<file path="config.mk">
export PLATFORM = ihp-sg13g2
export DESIGN_NAME = store_capture
export DESIGN_NICKNAME = d
export VERILOG_FILES = /design/src/rtl/store_capture_pkg.sv /design/src/rtl/store_capture_sync_fifo.sv /design/src/rtl/store_capture.sv
export SDC_FILE = /design/constraint.sdc
export NUM_CORES = 1
export LEC_CHECK = 0
export ABC_CLOCK_PERIOD_IN_PS = 1900
export BUFFER_PORTS_ARGS = -buffer_cell sg13g2_buf_2
export CORE_UTILIZATION = 60
export DETAILED_ROUTE_END_ITERATION = 10
export PLACE_DENSITY = 0.82
export SLEW_MARGIN = 10
export SYNTH_ARGS = -nofsm -noshare
export SYNTH_HDL_FRONTEND = slang
export SYNTH_SLANG_ARGS = --single-unit
export TNS_END_PERCENT = 1
</file>
<file path="constraint.sdc">
create_clock -name clk -period 1.9 [get_ports clk]
set_clock_uncertainty 0.1 [all_clocks]
set_input_delay 0.19 -clock clk [delete_from_list [all_inputs] [get_ports clk]]
set_output_delay 0.19 -clock clk [all_outputs]
set_load 0.1 [all_outputs]
</file>
<file path="src/rtl/store_capture_pkg.sv">
// Shared types for the store-capture responder: FSM states and the FIFO entry layout.
package store_capture_pkg;

  typedef enum logic [1:0] {
    RUN  = 2'd0,
    PASS = 2'd1,
    FAIL = 2'd2
  } cap_state_t;

  typedef struct packed {
    logic [31:0] addr;
    logic [31:0] data;
  } cap_entry_t;

  localparam int CAP_W = 64;

endpackage

</file>
<file path="src/rtl/store_capture_sync_fifo.sv">
// Single-clock FIFO with an explicit occupancy counter; a push into a full FIFO
// succeeds only when a pop happens in the same cycle.
module sync_fifo #(
  parameter int WIDTH = 64,
  parameter int DEPTH = 8
) (
  input  logic                           clk,
  input  logic                           reset,
  input  logic                           clear,
  input  logic                           push,
  input  logic                           pop,
  input  logic [WIDTH-1:0]               wdata,
  output logic [WIDTH-1:0]               rdata,
  output logic                           full,
  output logic                           empty,
  output logic [$clog2(DEPTH+1)-1:0]     count
);

  localparam int PW = $clog2(DEPTH);
  localparam int CW = $clog2(DEPTH+1);

  logic [WIDTH-1:0] mem_q [DEPTH];
  logic [PW-1:0]    wr_ptr_q, rd_ptr_q;
  logic [CW-1:0]    count_q, count_d;
  logic             do_push, do_pop;

  assign empty   = (count_q == '0);
  assign full    = (count_q == CW'(DEPTH));
  assign do_pop  = pop & ~empty;
  assign do_push = push & (~full | do_pop);

  always_comb begin
    count_d = count_q;
    case ({do_push, do_pop})
      2'b10:   count_d = count_q + CW'(1);
      2'b01:   count_d = count_q - CW'(1);
      default: count_d = count_q;
    endcase
  end

  always_ff @(posedge clk or negedge reset) begin
    if (!reset) begin
      wr_ptr_q <= '0;
      rd_ptr_q <= '0;
      count_q  <= '0;
    end else if (clear) begin
      wr_ptr_q <= '0;
      rd_ptr_q <= '0;
      count_q  <= '0;
    end else begin
      if (do_push) wr_ptr_q <= wr_ptr_q + PW'(1);
      if (do_pop)  rd_ptr_q <= rd_ptr_q + PW'(1);
      count_q <= count_d;
    end
  end

  // Storage needs no reset: occupancy alone decides what is visible.
  always_ff @(posedge clk) begin
    if (do_push && !clear) mem_q[wr_ptr_q] <= wdata;
  end

  assign rdata = empty ? '0 : mem_q[rd_ptr_q];
  assign count = count_q;

endmodule

</file>
<file path="src/rtl/store_capture.sv">
// Store-capture responder: windows core stores into a drainable FIFO and
// latches PASS/FAIL when the completion store (or an out-of-window store) arrives.
module store_capture
  import store_capture_pkg::*;
#(
  parameter int          DEPTH     = 8,
  parameter logic [31:0] WIN_LO    = 32'h0000_0000,
  parameter logic [31:0] WIN_HI    = 32'h0000_00FF,
  parameter logic [31:0] DONE_ADR  = 32'd84,
  parameter logic [31:0] DONE_DATA = 32'd7
) (
  input  logic                       clk,
  input  logic                       reset,
  input  logic                       clear,
  input  logic                       memwrite,
  input  logic [31:0]                dataadr,
  input  logic [31:0]                writedata,
  output logic                       cap_valid,
  input  logic                       cap_ready,
  output logic [31:0]                cap_addr,
  output logic [31:0]                cap_data,
  output logic [$clog2(DEPTH+1)-1:0] count,
  output logic                       overflow,
  output logic                       done,
  output logic                       pass
);

  cap_state_t  state_q, state_d;
  logic        overflow_q, overflow_d;
  logic [31:0] win_off;
  logic        inwin, push, full, empty;
  cap_entry_t  wr_entry, head_entry;

  // Offset form keeps the range check unsigned and free of constant compares.
  assign win_off = dataadr - WIN_LO;
  assign inwin   = (win_off <= (WIN_HI - WIN_LO));
  assign push    = memwrite & inwin & (state_q == RUN) & ~clear;

  assign wr_entry.addr = dataadr;
  assign wr_entry.data = writedata;

  always_comb begin
    state_d = state_q;
    if (state_q == RUN && memwrite) begin
      if (dataadr == DONE_ADR)
        state_d = (writedata == DONE_DATA) ? PASS : FAIL;
      else if (!inwin)
        state_d = FAIL;
    end
    if (clear) state_d = RUN;
  end

  // Full implies non-empty, so cap_ready alone tells whether a pop frees a slot.
  always_comb begin
    overflow_d = overflow_q | (push & full & ~cap_ready);
    if (clear) overflow_d = 1'b0;
  end

  always_ff @(posedge clk or negedge reset) begin
    if (!reset) begin
      state_q    <= RUN;
      overflow_q <= 1'b0;
    end else begin
      state_q    <= state_d;
      overflow_q <= overflow_d;
    end
  end

  sync_fifo #(
    .WIDTH (CAP_W),
    .DEPTH (DEPTH)
  ) u_fifo (
    .clk   (clk),
    .reset (reset),
    .clear (clear),
    .push  (push),
    .pop   (cap_ready),
    .wdata (wr_entry),
    .rdata (head_entry),
    .full  (full),
    .empty (empty),
    .count (count)
  );

  assign cap_valid = ~empty;
  assign cap_addr  = head_entry.addr;
  assign cap_data  = head_entry.data;
  assign overflow  = overflow_q;
  assign done      = (state_q != RUN);
  assign pass      = (state_q == PASS);

endmodule

</file>
## Word level (Yosys, flattened, before mapping)

Memory sizes are Yosys's and may differ from the RTL's.
Cells that the tools add are included.
Widths: inputs -> output; s select.

- Register bits: 13
- Memory bits (writable): 512
- Input port bits: 69
- Output and inout port bits: 72
- Memories kept: 1

Memory list:

| name | words | width | read ports | clocked after Yosys merged registers in | write ports | RTL line | source |
|---|---|---|---|---|---|---|---|
| u_fifo.mem_q | 8 | 64 | 1 | 0 | 1 | store_capture_sync_fifo.sv:22 | `logic [WIDTH-1:0] mem_q [DEPTH];` |

- Add/sub/neg operators: 4
- Order comparisons: 1
- Equality and inequality tests: 7
- Multiplexer cells: 15
- Bitwise logic cells: 13
- Reduce and logical (&&, ||, !) cells: 11

Operators by type and width:

| kind | count |
|---|---|
| $mux 64 | 1 |
| $eq 32x3->1 const B | 1 |
| $eq 32x7->1 const B | 1 |
| $le 32x8->1 const B | 1 |
| $mux 3 | 4 |
| $mux 2 | 5 |
| $pmux 4 s2 | 1 |
| $reduce_bool 2->1 | 4 |
| $and 1x1->1 | 7 |
| $add 3x1->3 const B | 2 |
| $add 4x1->4 const B | 1 |
| $eq 2x1->1 const B | 2 |
| $eq 4x4->1 const B | 1 |
| $logic_not 4->1 | 1 |
| $mux 4 | 1 |
| $not 1->1 | 4 |
| $sub 4x1->4 const B | 1 |
| $mux 1 | 3 |
| $ne 3x2->1 const B | 1 |
| $reduce_bool 3->1 | 1 |
| $eq 2x2->1 const B | 1 |
| $logic_and 1x1->1 | 2 |
| $logic_not 2->1 | 1 |
| $or 1x1->1 | 2 |
| 2 further kinds | 2 |

## Longest topological paths before layout

Gate-level depths: netlist of run 1.

- Depth in word-level cells: 8
- Gate-level depth with buffers: 10
- Depth with buffers taken out: 6

## Hierarchy

A second synthesis of run 1 with hierarchy kept.

- Cells, all modules: 1587
- Area, all modules: 45491.8 um^2

By module, submodules not included:

| module | times used | cells an instance | area an instance (um^2) | seq. area each (um^2) |
|---|---|---|---|---|
| sync_fifo | 1 | 1541 | 44898.5 | 25572.2 |
| store_capture | 1 | 46 | 593.3 | 147.0 |

## Least setup slack after synthesis of run 1

OpenSTA, ideal clock, no wires.

- Path kind: register to output
- Start: register u_fifo.count_q[2], in the netlist u_fifo.count[2]
- End: output cap_addr[0]
- Arrival time: 1750 ps
- Slack: -140 ps
- Cell stages (with the launch flop): 8
- Path through: dfrbpq_1 -> buf_1 -> nor3_1 -> nor2b_1 -> buf_2 -> buf_2 -> buf_2 -> a21oi_1

- Word-level cells in the longest chain between the ends: 2

Ends and longest elaborated chain:

| item | RTL line | source |
|---|---|---|
| from (decl) | store_capture_sync_fifo.sv:24 | `logic [CW-1:0] count_q, count_d;` |
| from (signal assigned) | store_capture_sync_fifo.sv:53 | `count_q <= count_d;` |
| $logic_not 4->1 | store_capture_sync_fifo.sv:27 | `assign empty = (count_q == '0);` |
| $mux 64 | store_capture_sync_fifo.sv:62 | `assign rdata = empty ? '0 : mem_q[rd_ptr_q];` |
| to (decl) | store_capture.sv:20 | `output logic [31:0] cap_addr,` |

Every way passes these cells.

## Final worst setup path of run 1

- Start: register u_fifo.rd_ptr_q[0]
- End: output cap_addr[3]

- Word-level cells in the longest chain between the ends: 2

Ends and longest elaborated chain:

| item | RTL line | source |
|---|---|---|
| from (decl) | store_capture_sync_fifo.sv:23 | `logic [PW-1:0] wr_ptr_q, rd_ptr_q;` |
| from (signal assigned) | store_capture_sync_fifo.sv:52 | `if (do_pop) rd_ptr_q <= rd_ptr_q + PW'(1);` |
| $mem_v2 8x64 | - |  |
| $mux 64 | store_capture_sync_fifo.sv:62 |  |

Every way passes these cells.

==> impl_metrics.json, run 1 <==
{
  "dpl-instance-area_mm2": 0.05096,
  "avgSynthCellArea_um2": 26.38,
  "place.gp.congestion": 0.4969,
  "post-place-cells": 2379,
  "drt_wl_total_um": 82120,
  "port_buffers": 140,
  "clk_pin_slew_ns": 0.02,
  "hold_viol": 0,
  "power_density_mw_per_mm2": 473.7,
  "overflow": 0,
  "grt_setup_unrepaired": "true",
  "ir_drop_mv": 8.627,
  "root_buffer": "buf_8",
  "antenna_found_initial": 0,
  "setup_viol": 0,
  "drv_fanout": 1,
  "grtUsagemetal4_pct": 0.3732,
  "final_util_pct": 79.16,
  "violations": "max-fanout violations",
  "grt_start_max_net_pins": 17,
  "fp-row-count": 70,
  "synth.yosys.seq_area_share_pct": 59.41,
  "remaining_drc_errors": 0,
  "holdWs_ns": 0.05472,
  "cp_cell_sequence": "buf_8 -> buf_2 -> buf_4 -> mux4_1 -> nand2_1 -> a21oi_2 -> buf_16",
  "cap_violations": 0,
  "busiest_layer": "Metal2",
  "relSlewSlack_pct": 83.19,
  "critical_path_class": "reg -> out",
  "yosysWarnings": 1,
  "critPathBufInv": 4,
  "final_cell_area_mm2": 0.05620,
  "die_width_um": 303.6,
  "die_area_mm2": 0.09219,
  "fmax_mhz": 547.9,
  "clock_path_buffers": 3,
  "num_io_pins": 141,
  "dr.pass1.iters": 5,
  "area_delta_synth_final_pct": 29.81,
  "status": "finished with violations",
  "metal4RoutedLength_um": 2258,
  "crit_family": "buffers and inverters",
  "cts_sinks": 525,
  "n_tap_cell": 0,
  "metal3_usage_pct": 16.34,
  "drtIter0Drc": 791,
  "ys_types": 32,
  "netlist.area_leader.share_pct": 59.41,
  "arrival_ns": 1.54,
  "vias_per_cell": 6.029,
  "numCtsBuffers": 83,
  "synth_flop_cell": "dfrbpq_1",
  "clock_latency_ns": 0.42,
  "wl_metal3_um": 31650,
  "synthCells": 1641,
  "yosys.area.top_type": "dfrbpq_1",
  "worst_ep_required_time_ns": 1.61,
  "chipHeight_um": 303.6,
  "avgRoutedWirePerCell_um": 33.03,
  "final_layout_size_suffix_gt1_share_pct": 18.22,
  "fin_cells": 2486,
  "syn_area_mm2": 0.04329,
  "use_metal2_pct": 31.45,
  "p_leak_nw": 1488,
  "dp.final_hpwl_um": 57940,
  "hp-class": "in -> reg",
  "grt_pass1_wl_um": 126400,
  "start_util_pct": 60.98,
  "synth_area_leaders": "dfrbpq_1, mux2_1, mux4_1",
  "min_period_ns": 1.825,
  "cp_slowest_cell": "dfrbpq_1",
  "grt_pass1_vias": 16260,
  "slew_violations": 0,
  "critPathLaunchType": "flop",
  "synth_seq_cells": 525,
  "crit_path_end_kind": "primary output",
  "core_mm2": 0.07100,
  "power.total_mw": 26.62,
  "ant_nets": 0,
  "cts_max_level": 4,
  "cts_tree": "built",
  "slowest_delay_ns": 0.23,
  "wl_metal2_um": 48210,
  "fin_crit_sh_pct": 96.05,
  "grtUsageTotal_pct": 11.64,
  "crit_fanout": 8,
  "final_net_count": 2542,
  "worst_pin_slew_ns": 0.4215,
  "antennaDiodeCount": 0,
  "vias": 14990
}
==> metrics by stage <==
step / setup TNS, ns / setup slack (ns)
finish: 0 / 0.07498
global placement: 0 / 0.04003
global route: -0.2897 / -0.04952
detailed placement: -0.08917 / -0.01907
CTS: -0.1118 / -0.04161
floorplan: -8.470 / -0.1395
==> timing repair <==
| action | in CTS | in global routing |
|---|---|---|
| endpoints found under the setup margin | 64 | 249 |
| pin swaps | 2 | 4 |
| endpoints found under the hold margin | 11 | 0 |
| gates resized for setup | 88 | 44 |
| setup buffers | 1 | 1 |
| hold buffers | 7 | 0 |
==> tightest hold or removal path, cell delays in order <==
cell and delay [ns]:
buf_2 0.07, buf_1 0.14, mux2_1 0.14
==> routing by layer <==
metal	vias up	part of all wire, %
Metal5	-	0
Metal4	0	2.7
Metal3	336	39
Metal2	7139	59
Metal1	7514	-
==> Yosys cell counts, types with 14 or more instances <==
cell type and count:
a21oi_1 71, buf_4 17, nor2b_1 52, dfrbpq_1 525, nand2b_1 65, buf_1 81
nand2_1 73, buf_2 27, nor4_1 14, buf_8 22, mux4_1 128, buf_16 16
nor2_1 14, mux2_1 321, inv_1 14, and2_1 146
==> path summary, 6_finish.rpt <==
kind                                             to                start  depth (start not counted)  slack, ns
worst min-delay path            u_fifo.mem_q[6][30]        writedata[30]                          3       0.05
min in group asynchronous                  overflow                reset                          2       0.27
worst max register to register  u_fifo.mem_q[5][38]           state_q[1]                          9       0.13
max in group asynchronous        u_fifo.rd_ptr_q[0]                reset                          3       1.11
worst min register to register  u_fifo.mem_q[2][43]  u_fifo.mem_q[2][43]                          1       0.17
worst max-delay path                    cap_addr[3]   u_fifo.rd_ptr_q[0]                          7       0.07
==> sequential cells by signal (all words and copies together), names as in the netlist <==
name and count:
state_q 2, u_fifo.mem_q 512, u_fifo.count 4, u_fifo.rd_ptr_q 3
u_fifo.wr_ptr_q 3, overflow 1
==> logic make-up after synthesis <==
kind of cell              Yosys count  synth area share [%]
DFF                               525                 59.41
muxes                             449                 24.72
and+or+nand+nor                   406                 8.482
buffers and inverters             177                 5.545
AOI/OAI and AO/OA                  78                 1.664
xor gates and xnor gates            5                0.1676
other                               1               0.01676
==> where the power goes <==
group	switching (mW)	internal (mW)
sequential	0.00687	15.0
clock	3.46	7.40
combinational	0.467	0.292
total	3.94	22.7
==> cells in the final DEF (no fill, tap or decap), types with 14 or more instances in the layout <==
cell	count
buf_1	117
mux2_1	321
mux4_1	128
buf_2	119
buf_4	49
nand2b_1	65
buf_8	41
nor2_1	14
a21oi_2	61
nor2b_1	51
inv_1	14
buf_16	164
and2_1	146
tiehi	512
nand2_1	72
dfrbpq_1	524
==> area by class of cell <==
class	instances	area, µm²
clock buffers	98	4402
fillers	2223	14800
inverters	14	76.20
multi-input cells	938	15530
flip-flops and latches	525	25720
tie cells	512	3716
repair buffers	399	6759
No activity file was read; power rests on OpenSTA's default activity.
==> run 2, diff against run 1 <==
- BUFFER_PORTS_ARGS: -buffer_cell sg13g2_buf_2 -> not set
- CAP_MARGIN: not set -> 10
- CORE_UTILIZATION: 60 -> 30
- DONT_BUFFER_PORTS: not set -> 1
- PLACE_DENSITY: 0.82 -> 0.45
==> run 2 against run 1 <==
  * Register-to-register slack better by 0.03 ns
  * Highest routed layer unchanged
  * Final cell count down 3.1%
  * Largest power group unchanged
  * The flow still finishes with violations (max-fanout violations)
  * Combinational power down 8.2%
  * Via count down 8.5%
  * Sequential share of layout area up 1.9 points
  * Non-clock buffer count down 81
  * Die area up 87%
  * Worst hold slack better by 0.0024 ns
==> impl_metrics.json, run 2 (synthesis gave the netlist of run 1 again) <==
{
  "cts_sinks": 525,
  "post-place-cells": 2253,
  "core_mm2": 0.1433,
  "vias_per_cell": 5.692,
  "critical_path_class": "reg -> out",
  "dr.pass1.iters": 4,
  "final_layout_size_suffix_gt1_share_pct": 13.56,
  "drt_wl_total_um": 83820,
  "grt_setup_unrepaired": "true",
  "clock_latency_ns": 0.34,
  "grt_pass1_vias": 15540,
  "status": "finished with violations",
  "numCtsBuffers": 83,
  "final_util_pct": 37.62,
  "n_tap_cell": 0,
  "hold_viol": 0,
  "clk_pin_slew_ns": 0.03,
  "power_density_mw_per_mm2": 495.2,
  "drv_fanout": 1,
  "critPathLaunchType": "flop",
  "die_width_um": 414.9,
  "hp-class": "in -> reg",
  "grt_pass1_wl_um": 124400,
  "port_buffers": 0,
  "arrival_ns": 1.45,
  "ant_nets": 0,
  "reg2reg_to": "u_fifo.mem_q[4][3]",
  "antenna_found_initial": 2,
  "worst_ep_required_time_ns": 1.61,
  "overflow": 0,
  "num_io_pins": 141,
  "crit_path_end_kind": "primary output",
  "dp.final_hpwl_um": 59140,
  "top_register": "u_fifo.mem_q",
  "largest_reg_flops": 512,
  "min_period_ns": 1.744,
  "area_delta_synth_final_pct": 24.54,
  "pre_cts_ws_ns": -0.007838,
  "clock_path_buffers": 3,
  "cts_tree": "built",
  "root_buffer": "buf_16",
  "cts_max_level": 4,
  "hold-path-cell-count": 4,
  "worst_pin_slew_ns": 0.5521,
  "avgRoutedWirePerCell_um": 34.79,
  "fp-row-count": 100,
  "relSlewSlack_pct": 77.98,
  "fin_ws_ns": 0.1558,
  "final_common_cell": "dfrbpq_1",
  "remaining_drc_errors": 0,
  "fin_crit_sh_pct": 91.80,
  "final_cell_area_mm2": 0.05392,
  "cap_violations": 0,
  "die_area_mm2": 0.1721,
  "slew_violations": 0,
  "fin_cells": 2409,
  "wl_metal3_um": 39810,
  "r2r_setup_slack_ns": 0.16,
  "drtIter0Drc": 447,
  "worstHoldStart": "writedata[5]",
  "tns_ns": 0,
  "start_util_pct": 30.20,
  "violations": "max-fanout violations",
  "dpl-instance-area_mm2": 0.04840,
  "r2r_start": "state_q[1]",
  "vias": 13710,
  "crit_fanout": 8,
  "grtUsageTotal_pct": 6.402,
  "place.gp.congestion": 0.4697,
  "layout_common_cells": "dfrbpq_1, tiehi, mux2_1",
  "metal4RoutedLength_um": 473,
  "ir_drop_mv": 15.09,
  "chipHeight_um": 414.9,
  "setup_viol": 0,
  "p_leak_nw": 5978,
  "wl_metal2_um": 43530,
  "grt_start_max_net_pins": 19,
  "whs_endpoint": "state_q[0]",
  "final_net_count": 2461,
  "reg2reg_depth": 7,
  "fmax_mhz": 573.3
}
==> run 2: layout make-up <==
class / instances / area [µm²]
fillers: 8598 / 89420
flip-flops and latches: 525 / 25720
multi-input cells: 938 / 15240
repair buffers: 318 / 4717
clock buffers: 98 / 4424
tie cells: 512 / 3716
inverters: 14 / 76.20
diodes: 4 / 21.77
==> run 2: per-layer routing <==
| layer | track usage [%] | up-vias | part of all wire [%] |
|---|---|---|---|
| Metal3 | 11.05 | 76 | 47 |
| Metal1 | - | 7344 | - |
| Metal4 | 0 | 0 | 0.56 |
| Metal2 | 14.85 | 6293 | 52 |
| Metal5 | 0 | - | 0 |
==> run 2: repair_timing <==
item                                   CTS  global route
setup buffers                            0             5
gates resized for setup                 25            28
endpoints found under the hold margin  346             0
pin swaps                                0             2
setup endpoints to repair               55            68
hold buffers                            44             0
==> run 2: critical path, stage by stage (launching register included) <==
cell and delay, ns:
dfrbpq_2 0.21, buf_4 0.16, buf_8 0.13, mux4_1 0.29, nand2b_1 0.08, a21oi_1 0.11, buf_8 0.14
==> run 2: how the worst max path moves through the flow <==
stage                       startpoint                 end  slack (ns)  depth (start not counted)
floorplan              u_fifo.count[2]         cap_addr[0]       -0.14                          7
global placement           dataadr[17]  u_fifo.mem_q[4][1]       -0.01                          7
detailed placement         dataadr[17]  u_fifo.mem_q[4][1]      -0.008                          7
CTS                 u_fifo.rd_ptr_q[0]        cap_data[25]       -0.02                          6
global route        u_fifo.rd_ptr_q[0]        cap_addr[17]       0.002                          7
finish              u_fifo.rd_ptr_q[2]        cap_addr[23]        0.16                          6
==> run 2: power by group <==
group	switching, mW	internal [mW]
Sequential	0.00722	15.0
Clock	3.56	7.44
Combinational	0.405	0.292
Total	3.98	22.7
==> run 2: stage by stage <==
step	hold slack, ns	total power [mW]
2_1_floorplan	0.1541	15.55
3_3_place_gp	0.1570	15.64
3_5_place_dp	0.1554	15.64
4_1_cts	0.009559	26.85
5_1_grt	0.04386	27.37
6_report	0.05712	26.70
